File: config.mk
export PLATFORM = asap7
export DESIGN_NAME = seven_segment_multi_counter
export DESIGN_NICKNAME = d
export VERILOG_FILES = /design/src/rtl/seven_segment_multi_counter.sv
export SDC_FILE = /design/constraint.sdc
export NUM_CORES = 1
export LEC_CHECK = 0
export ABC_AREA = 1
export BUFFER_PORTS_ARGS = -buffer_cell BUFx2_ASAP7_75t_R
export CORE_MARGIN = 2.5
export CORE_UTILIZATION = 59
export CORNER = TC
export CTS_BUF_LIST = BUFx8_ASAP7_75t_R
export DETAILED_ROUTE_END_ITERATION = 10
export GPL_TIMING_DRIVEN = 0
export HOLD_SLACK_MARGIN = 5.0
export PLACE_DENSITY = 0.87
export REMOVE_ABC_BUFFERS = 1
export SYNTH_ARGS = -nofsm -noshare
export SYNTH_HDL_FRONTEND = slang
export SYNTH_SLANG_ARGS = --single-unit
File: constraint.sdc
# times in ps, capacitances in fF
create_clock -name clk -period 500 [get_ports clk]
set_input_delay 100 -clock clk [delete_from_list [all_inputs] [get_ports clk]]
set_output_delay 100 -clock clk [all_outputs]
set_load 2 [all_outputs]
File: src/rtl/seven_segment_multi_counter.sv
// seven_segment_multi_counter
// NUM_DIGITS-digit BCD up/down counter with a runtime-selectable tick period
// and a time-multiplexed, active-high 7-segment scan.
// Optional build macro: SEVEN_SEGMENT_BLANK_LEADING_ZERO_EN blanks leading
// zero digits above digit 0 while the digit enables keep scanning.
module seven_segment_multi_counter #(
    parameter int          NUM_DIGITS = 4,
    parameter logic [23:0] MAX_COUNT  = 24'd10_000_000,
    parameter logic [15:0] SCAN_DIV   = 16'd10_000
) (
    input  logic                    clk,
    input  logic                    rst_n,
    input  logic                    ena,
    input  logic                    count_en,
    input  logic                    up_dn,
    input  logic                    clear,
    input  logic [7:0]              compare_in,
    output logic [6:0]              seg_out,
    output logic [NUM_DIGITS-1:0]   digit_sel,
    output logic [4*NUM_DIGITS-1:0] value_out,
    output logic                    tick_out,
    output logic                    carry_out
);

    localparam int IDX_W = (NUM_DIGITS > 1) ? $clog2(NUM_DIGITS) : 1;

    logic [23:0]             prescaler_q, prescaler_d;
    logic [4*NUM_DIGITS-1:0] value_q, value_d;
    logic                    tick_q, tick_d;
    logic                    carry_q, carry_d;
    logic [15:0]             scan_cnt_q, scan_cnt_d;
    logic [IDX_W-1:0]        scan_idx_q, scan_idx_d;
    logic [NUM_DIGITS-1:0]   digit_sel_q, digit_sel_d;
    logic [6:0]              seg_q, seg_d;

    logic [23:0]             compare;
    logic                    at_compare;
    logic [4*NUM_DIGITS-1:0] value_stepped;
    logic                    wrap;
    logic [3:0]              sel_digit;
    logic [6:0]              sel_decoded;
`ifdef SEVEN_SEGMENT_BLANK_LEADING_ZERO_EN
    logic                    lead_zero;
    logic                    blank_sel;
`endif

    function automatic logic [6:0] decode_bcd(input logic [3:0] d);
        case (d)
            4'd0:    decode_bcd = 7'h3F;
            4'd1:    decode_bcd = 7'h06;
            4'd2:    decode_bcd = 7'h5B;
            4'd3:    decode_bcd = 7'h4F;
            4'd4:    decode_bcd = 7'h66;
            4'd5:    decode_bcd = 7'h6D;
            4'd6:    decode_bcd = 7'h7D;
            4'd7:    decode_bcd = 7'h07;
            4'd8:    decode_bcd = 7'h7F;
            4'd9:    decode_bcd = 7'h6F;
            default: decode_bcd = 7'h00;
        endcase
    endfunction

    // Pick the active compare value; >= lets a lowered compare fire at once
    always_comb begin
        compare    = (compare_in == 8'd0) ? MAX_COUNT : {6'b0, compare_in, 10'b0};
        at_compare = (prescaler_q >= compare);
    end

    // Ripple the BCD increment/decrement; wrap stays set only if every digit rolled over
    always_comb begin
        value_stepped = value_q;
        wrap          = 1'b1;
        for (int i = 0; i < NUM_DIGITS; i++) begin
            if (wrap) begin
                if (up_dn) begin
                    if (value_q[4*i +: 4] >= 4'd9) begin
                        value_stepped[4*i +: 4] = 4'd0;
                    end else begin
                        value_stepped[4*i +: 4] = value_q[4*i +: 4] + 4'd1;
                        wrap                    = 1'b0;
                    end
                end else begin
                    if (value_q[4*i +: 4] == 4'd0) begin
                        value_stepped[4*i +: 4] = 4'd9;
                    end else begin
                        value_stepped[4*i +: 4] = value_q[4*i +: 4] - 4'd1;
                        wrap                    = 1'b0;
                    end
                end
            end
        end
    end

    // Prescaler and digits: ena gates everything, clear beats a coincident step
    always_comb begin
        prescaler_d = prescaler_q;
        value_d     = value_q;
        tick_d      = 1'b0;
        carry_d     = 1'b0;
        if (ena) begin
            if (clear) begin
                prescaler_d = 24'd0;
                value_d     = '0;
            end else if (count_en) begin
                if (at_compare) begin
                    prescaler_d = 24'd0;
                    value_d     = value_stepped;
                    tick_d      = 1'b1;
                    carry_d     = wrap;
                end else begin
                    prescaler_d = prescaler_q + 24'd1;
                end
            end
        end
    end

    // Scan timer keeps running while paused; only ena stops it
    always_comb begin
        scan_cnt_d = scan_cnt_q;
        scan_idx_d = scan_idx_q;
        if (ena) begin
            if (scan_cnt_q >= SCAN_DIV - 16'd1) begin
                scan_cnt_d = 16'd0;
                scan_idx_d = (scan_idx_q == IDX_W'(NUM_DIGITS - 1)) ? '0
                                                                     : scan_idx_q + IDX_W'(1);
            end else begin
                scan_cnt_d = scan_cnt_q + 16'd1;
            end
        end
    end

    // Select and decode the digit currently addressed by the scan index
    always_comb begin
        sel_digit = 4'd0;
        for (int i = 0; i < NUM_DIGITS; i++) begin
            if (scan_idx_q == IDX_W'(i)) begin
                sel_digit = value_q[4*i +: 4];
            end
        end
        sel_decoded = decode_bcd(sel_digit);
    end

`ifdef SEVEN_SEGMENT_BLANK_LEADING_ZERO_EN
    // Walk down from the top digit; a digit is blank while it and everything above are zero
    always_comb begin
        lead_zero = 1'b1;
        blank_sel = 1'b0;
        for (int i = NUM_DIGITS - 1; i >= 1; i--) begin
            lead_zero = lead_zero && (value_q[4*i +: 4] == 4'd0);
            if (scan_idx_q == IDX_W'(i)) begin
                blank_sel = lead_zero;
            end
        end
    end
`endif

    // Register the one-hot enable and segment pattern together so they stay aligned
    always_comb begin
        digit_sel_d = digit_sel_q;
        seg_d       = seg_q;
        if (ena) begin
            for (int i = 0; i < NUM_DIGITS; i++) begin
                digit_sel_d[i] = (scan_idx_q == IDX_W'(i));
            end
`ifdef SEVEN_SEGMENT_BLANK_LEADING_ZERO_EN
            seg_d = blank_sel ? 7'h00 : sel_decoded;
`else
            seg_d = sel_decoded;
`endif
        end
    end

    // State registers with asynchronous clear to all-zero
    always_ff @(posedge clk or negedge rst_n) begin
        if (!rst_n) begin
            prescaler_q <= 24'd0;
            value_q     <= '0;
            tick_q      <= 1'b0;
            carry_q     <= 1'b0;
            scan_cnt_q  <= 16'd0;
            scan_idx_q  <= '0;
            digit_sel_q <= '0;
            seg_q       <= 7'h00;
        end else begin
            prescaler_q <= prescaler_d;
            value_q     <= value_d;
            tick_q      <= tick_d;
            carry_q     <= carry_d;
            scan_cnt_q  <= scan_cnt_d;
            scan_idx_q  <= scan_idx_d;
            digit_sel_q <= digit_sel_d;
            seg_q       <= seg_d;
        end
    end

    assign seg_out   = seg_q;
    assign digit_sel = digit_sel_q;
    assign value_out = value_q;
    assign tick_out  = tick_q;
    assign carry_out = carry_q;

endmodule

==> results of run 1 <==
-- layer usage --
metal | global-route usage | wire [µm] | vias up
M7 | 0 | 0 | -
M6 | 0 | 0 | 0
M5 | 0.0131 | 21 | 0
M4 | 0.0251 | 147 | 33
M3 | 0.138 | 712 | 297
M2 | 0.138 | 486 | 2832
M1 | - | - | 1998
-- layout by cell type, fill, tap and decap left out, types with 2 or more instances in the layout --
cell          synthesis  routed
INVx3                 0       2
BUFx8                 0       9
OR4x1                 2       2
OAI21x1              36      36
CKINVDCx5p33          0       2
OR2x2                 4       4
OR3x1                13      13
XNOR2x2               5       5
AND4x1                2       2
OA211x2               5       5
NAND2x1              54      54
NOR3x1               14      14
DFFASRHQNx1          69      69
AND3x1               39      39
XOR2x2               13      13
BUFx2                10      42
INVx1                91      91
NOR2x1               78      78
INVx5                 0       2
AO22x1                3       3
AOI21x1              24      24
AO32x1                7       7
NAND2x2               2       2
AND2x2               30      30
INVx2                 2       2
AO21x1               38      38
NOR2x2                3       3
TIEHIx1               1      69
NAND3x1               3       3
OA21x2               16      16
-- worst max-delay path, cell delays in order --
cell and delay [ps]:
BUFx2 19, NOR2x1 18, NAND2x2 26, NOR2x2 28, NAND2x1 18, AOI21x1 21
NAND3x2 23, NOR2x1 16, AOI21x1 21, OAI21x1 22, OAI21x1 117, NOR3x1 44
NOR2x1 18
-- synthesized netlist by cell type (all sizes together) --
master     count  area, µm²
BUF           14       1.17
AND2          30       2.62
NAND2         56       5.02
OR4            2      0.204
OAI22          1      0.146
MAJ            1      0.131
AO22           3      0.394
AND4           2      0.204
AO32           7      0.816
OA211          5      0.583
AOI21         24       2.80
OR5            1      0.117
OA21          16       1.63
XNOR2          5      0.802
XOR2          13       2.08
AO21          38       3.32
DFFASRHQN     69       26.2
OAI21         36       4.20
NOR2          81       7.26
OR3           13       1.14
AND3          39       3.41
NAND3          4      0.773
TIEHI          1     0.0437
INV           93       4.10
NOR3          14       2.25
OR2            4      0.350
-- registers in the layout, summed over array words and instances, names as in the netlist --
signal       cells
value_out       16
tick_out         1
seg_out          7
prescaler_q     24
carry_out        1
scan_idx_q       2
scan_cnt_q      14
digit_sel        4
-- layout make-up --
cell class                      instances  area (µm²)  share of cell area
Sequential cell                        69        26.2               0.317
Tie cell                               69        3.02              0.0366
Clock inverter                          7        1.11              0.0134
Tap cell                               80        2.33              0.0283
Inverter                               93        4.10              0.0497
Timing Repair Buffer                   46        3.97              0.0481
Clock buffer                            9        1.57              0.0191
Multi-Input combinational cell        395        40.3               0.488
-- report_power, final --
| part | total [mW] | internal [mW] | switching, mW |
|---|---|---|---|
| combinational | 0.306 | 0.137 | 0.170 |
| clock | 0.141 | 0.0696 | 0.0718 |
| sequential | 0.219 | 0.181 | 0.0377 |
| total | 0.667 | 0.388 | 0.279 |
-- path summary, 6_finish.rpt --
kind                                              from                           to  slack (ps)
max                                      compare_in[7]    value_out[11]$_DFFE_PN0P_          34
min in group asynchronous                        rst_n  prescaler_q[13]$_DFFE_PN0P_          60
min reg2reg                     seg_out[1]$_DFFE_PN0P_       seg_out[1]$_DFFE_PN0P_          57
max in group asynchronous                        rst_n    scan_idx_q[1]$_DFFE_PN0P_         321
max reg2reg                prescaler_q[17]$_DFFE_PN0P_    value_out[11]$_DFFE_PN0P_          45
min                             seg_out[1]$_DFFE_PN0P_       seg_out[1]$_DFFE_PN0P_          57
-- kinds of logic after synthesis --
family,Yosys count,synth area share
AOI/OAI and AO/OA,130,0.194
xor gates and xnor gates,18,0.0403
adders and majority gates,1,0.00183
buffers and inverters,107,0.0734
DFF,69,0.365
other,1,0.000610
and+or+nand+nor,246,0.325
-- metrics by stage --
step	std cells	hold slack [ps]
global route	768	58.0
finish	768	56.9
detailed placement	750	57.8
global placement	748	56.9
CTS	766	57.3
floorplan	626	54.8
==> impl_metrics.env, run 1 <==
export IMPL_path_class="in2reg"
export IMPL_die_x_um=16.0
export IMPL_ys_seq_elements=69
export IMPL_wl_per_cell_um=1.78
export IMPL_ant_nets=0
export IMPL_finalSetupTns_ps=0
export IMPL_fin_crit_sh=0.931
export IMPL_via_count=5160
export IMPL_cts_root_buf="BUFx8"
export IMPL_cts_tree="built"
export IMPL_grt_start_max_net_pins=70
export IMPL_fin_nets=697
export IMPL_grtUsageTotal=0.0651
export IMPL_hold_viol=0
export IMPL_max_clock_freq_ghz=2.15
export IMPL_ys_seq_area_frac=0.365
export IMPL_dpl_cell_area_um2=79.3
export IMPL_vias_per_cell=6.72
export IMPL_dieHeight_um=16.0
export IMPL_power_total_uw=667
export IMPL_drv_slew=0
export IMPL_worstMarginPinSlew_ps=253
export IMPL_die_area_um2=257
export IMPL_final_util=0.697
export IMPL_cts_resized=0
export IMPL_fp_row_count=40
export IMPL_wirelength_um=1370
export IMPL_critPathMaxFanout=23
export IMPL_clk_path_buf_depth=2
export IMPL_yosysWarningCount=1
export IMPL_crit_required_ps=533
export IMPL_synth_cell_types=33
export IMPL_numCtsBuffers=9
export IMPL_grt_pass1_wl_um=2280
export IMPL_grt_pass1_vias=4806
export IMPL_hold_buffers=0
export IMPL_core_um2=118
export IMPL_place_ws_ps=-24.9
export IMPL_arrival_ps=499
export IMPL_start_kind="input pin"
export IMPL_drc=0
export IMPL_synth_cells=572
export IMPL_clk_pin_slew_ps=18
export IMPL_ios=43
export IMPL_grt_ovfl_total=0
export IMPL_syn_area_um2=71.7
export IMPL_cp_end_kind="register"
export IMPL_n_antenna_cell=0
export IMPL_portBuffers=42
export IMPL_fin_crit_ps=466
export IMPL_dp_hpwl_um=1050
export IMPL_drive_above_1_share=0.209
export IMPL_maxCapViolCount=0
export IMPL_firstDrtPassIters=4
export IMPL_syn2layout_area_growth_pct=15.0
export IMPL_initial_core_util=0.606
export IMPL_setup_slack_ps=34.4
export IMPL_ctsHtreeMaxLevel=3
export IMPL_n_fill_cell=561
export IMPL_p_leak_nw=57.7
export IMPL_hold_depth=1
export IMPL_cts_setup_buffers=0
export IMPL_cts_sinks=69
export IMPL_hp_class="reg2reg"
export IMPL_power_per_cell_area_mw_per_mm2=8080
export IMPL_outcome="finished clean"
export IMPL_gp_congestion=0.547
export IMPL_drtIter0Drc=127
export IMPL_fin_worst_skew_ps=3.45
export IMPL_insertion_delay_ps=55
export IMPL_ff2ff_path_depth=11
export IMPL_ir_worst_vdd_v=0.00437
export IMPL_fin_area_um2=82.5
export IMPL_slew_headroom=0.208
export IMPL_rsz0062_at_grt="false"
export IMPL_syn_avg_cell_area_um2=0.125
export IMPL_setup_viol=0
(Power assumes the default switching activity.)
==> run 2: changes to the inputs <==
--- a/config.mk
+++ b/config.mk
@@ -7,14 +7,16 @@
 export LEC_CHECK = 0
 export ABC_AREA = 1
 export BUFFER_PORTS_ARGS = -buffer_cell BUFx2_ASAP7_75t_R
+export CELL_PAD_IN_SITES_DETAIL_PLACEMENT = 1
+export CELL_PAD_IN_SITES_GLOBAL_PLACEMENT = 1
 export CORE_MARGIN = 2.5
-export CORE_UTILIZATION = 59
+export CORE_UTILIZATION = 49
 export CORNER = TC
 export CTS_BUF_LIST = BUFx8_ASAP7_75t_R
 export DETAILED_ROUTE_END_ITERATION = 10
 export GPL_TIMING_DRIVEN = 0
 export HOLD_SLACK_MARGIN = 5.0
-export PLACE_DENSITY = 0.87
+export PLACE_DENSITY = 0.9
 export REMOVE_ABC_BUFFERS = 1
 export SYNTH_ARGS = -nofsm -noshare
 export SYNTH_HDL_FRONTEND = slang
==> impl_metrics.env, run 2 (synthesized netlist as in run 1, its figures left out) <==
export IMPL_setup_viol=0
export IMPL_dpl_cell_area_um2=79.6
export IMPL_ios=43
export IMPL_maxCapViolCount=0
export IMPL_seqCellArea_um2=26.2
export IMPL_grtUsagem3=0.135
export IMPL_cp_top_family="simple AND/OR/NAND/NOR gates"
export IMPL_cts_setup_buffers=0
export IMPL_power_total_uw=661
export IMPL_numCtsBuffers=9
export IMPL_drt_m2_wl_um=557
export IMPL_hold_viol=0
export IMPL_n_fill_cell=1078
export IMPL_start_kind="input pin"
export IMPL_fin_area_um2=82.3
export IMPL_drv_slew=0
export IMPL_rrSetupSlack_ps=43
export IMPL_grtUsagem4=0.0207
export IMPL_cp_end_kind="register"
export IMPL_insertion_delay_ps=55
export IMPL_layout_common_cells="93 x INVx1, 78 x NOR2x1, 69 x DFFASRHQNx1, 69 x TIEHIx1, 54 x NAND2x1"
export IMPL_clk_pin_slew_ps=16
export IMPL_drc=0
export IMPL_fin_crit_ps=472
export IMPL_grt_pass1_wl_um=2440
export IMPL_wl_per_cell_um=1.94
export IMPL_largest_reg_flops=24
export IMPL_initial_core_util=0.501
export IMPL_final_common_cell="INVx1"
export IMPL_cp_num_buf_inv=1
export IMPL_busiest_layer="M2"
export IMPL_path_cells="BUFx2 > NOR2x1 > NAND2x2 > NOR2x2 > NAND2x1 > AOI21x1 > NAND3x2 > NOR2x1 > AOI21x1 > OAI21x1 > OAI21x1 > NOR3x1 > NOR2x1"
export IMPL_hp_class="reg2reg"
export IMPL_grtUsageTotal=0.0637
export IMPL_drtIter0Drc=83
export IMPL_crit_top_cell="NOR2x1"
export IMPL_cts_root_buf="BUFx8"
export IMPL_slowest_delay_ps=118
export IMPL_die_x_um=17.1
export IMPL_use_m2=0.138
export IMPL_fp_row_count=44
export IMPL_n_antenna_cell=0
export IMPL_cts_resized=0
export IMPL_ir_worst_vdd_v=0.00246
export IMPL_outcome="finished clean"
export IMPL_multi_input_area_um2=40.3
export IMPL_grt_start_max_net_pins=70
export IMPL_grt_ovfl_total=0
export IMPL_fin_nets=697
export IMPL_p_leak_nw=57.7
export IMPL_fin_worst_skew_ps=3.66
export IMPL_gp_congestion=0.521
export IMPL_firstDrtPassIters=3
export IMPL_via_count=5128
export IMPL_rsz0062_at_grt="false"
export IMPL_ctsHtreeMaxLevel=3
export IMPL_arrival_ps=505
export IMPL_grt_pass1_vias=5000
export IMPL_path_class="in2reg"
export IMPL_wirelength_um=1510
export IMPL_hold_buffers=0
export IMPL_hold_ws_ps=57.5
export IMPL_cts_sinks=69
export IMPL_crit_required_ps=533
export IMPL_worstMarginPinSlew_ps=257
export IMPL_drive_above_1_share=0.206
export IMPL_dieHeight_um=17.1
export IMPL_slew_headroom=0.195
export IMPL_syn2layout_area_growth_pct=14.8
export IMPL_fin_crit_sh=0.943
export IMPL_regMostFlops="prescaler_q"
export IMPL_wl_m3_um=787
export IMPL_wl_m4_um=137
export IMPL_core_um2=143
export IMPL_clk_path_buf_depth=2
export IMPL_cts_tree="built"
export IMPL_critPathMaxFanout=23
export IMPL_final_util=0.575
export IMPL_portBuffers=42
export IMPL_power_per_cell_area_mw_per_mm2=8030
export IMPL_max_clock_freq_ghz=2.12
export IMPL_critPathSlowestCell="OAI21x1"
export IMPL_ant_nets=0
export IMPL_dp_hpwl_um=1170
export IMPL_vias_per_cell=6.61
export IMPL_die_area_um2=292
## run 2: cell count changes in the layout (fill, tap and decap cells not counted), sizes merged
| cell | previous run | this run |
|---|---|---|
| INV | 98 | 100 |
| CKINVDC | 2 | 0 |
## run 2: area by class of cell
class	instances	area share
multi-input combinational	395	0.489
sequential	69	0.318
timing repair buffer	46	0.0500
inverter	93	0.0498
tie	69	0.0367
tap	88	0.0312
clock buffer	9	0.0191
clock inverter	7	0.00638
## run 2: stage by stage
stage	std cells	setup WS [ps]	TNS [ps]
after floorplan	626	42.3	0
after detailed placement	758	-31.3	-538
after CTS	774	30.2	0
after global placement	756	-29.7	-551
final	776	28.5	0
after global routing	776	6.74	0
## run 2: worst paths after layout
path	start	endpoint	cells past startpoint
worst min register to register	seg_out[1]$_DFFE_PN0P_	seg_out[1]$_DFFE_PN0P_	1
worst min-delay path	seg_out[1]$_DFFE_PN0P_	seg_out[1]$_DFFE_PN0P_	1
max in group asynchronous	rst_n	scan_cnt_q[2]$_DFFE_PN0P_	3
min in group asynchronous	rst_n	prescaler_q[11]$_DFFE_PN0P_	1
worst max register to register	prescaler_q[17]$_DFFE_PN0P_	value_out[7]$_DFFE_PN0P_	11
worst max-delay path	compare_in[7]	value_out[7]$_DFFE_PN0P_	13
## run 2: per-layer routing
layer,share of wire,up-vias
M7,0,-
M3,0.52,214
M2,0.37,2893
M1,-,1998
M5,0.016,0
M4,0.091,23
M6,0,0
## run 2: where the power goes
| group | switching, mW | total [mW] | internal (mW) | leakage (nW) |
|---|---|---|---|---|
| sequential | 0.0379 | 0.220 | 0.182 | 11.2 |
| combinational | 0.171 | 0.308 | 0.137 | 43.7 |
| clock | 0.0668 | 0.134 | 0.0668 | 2.71 |
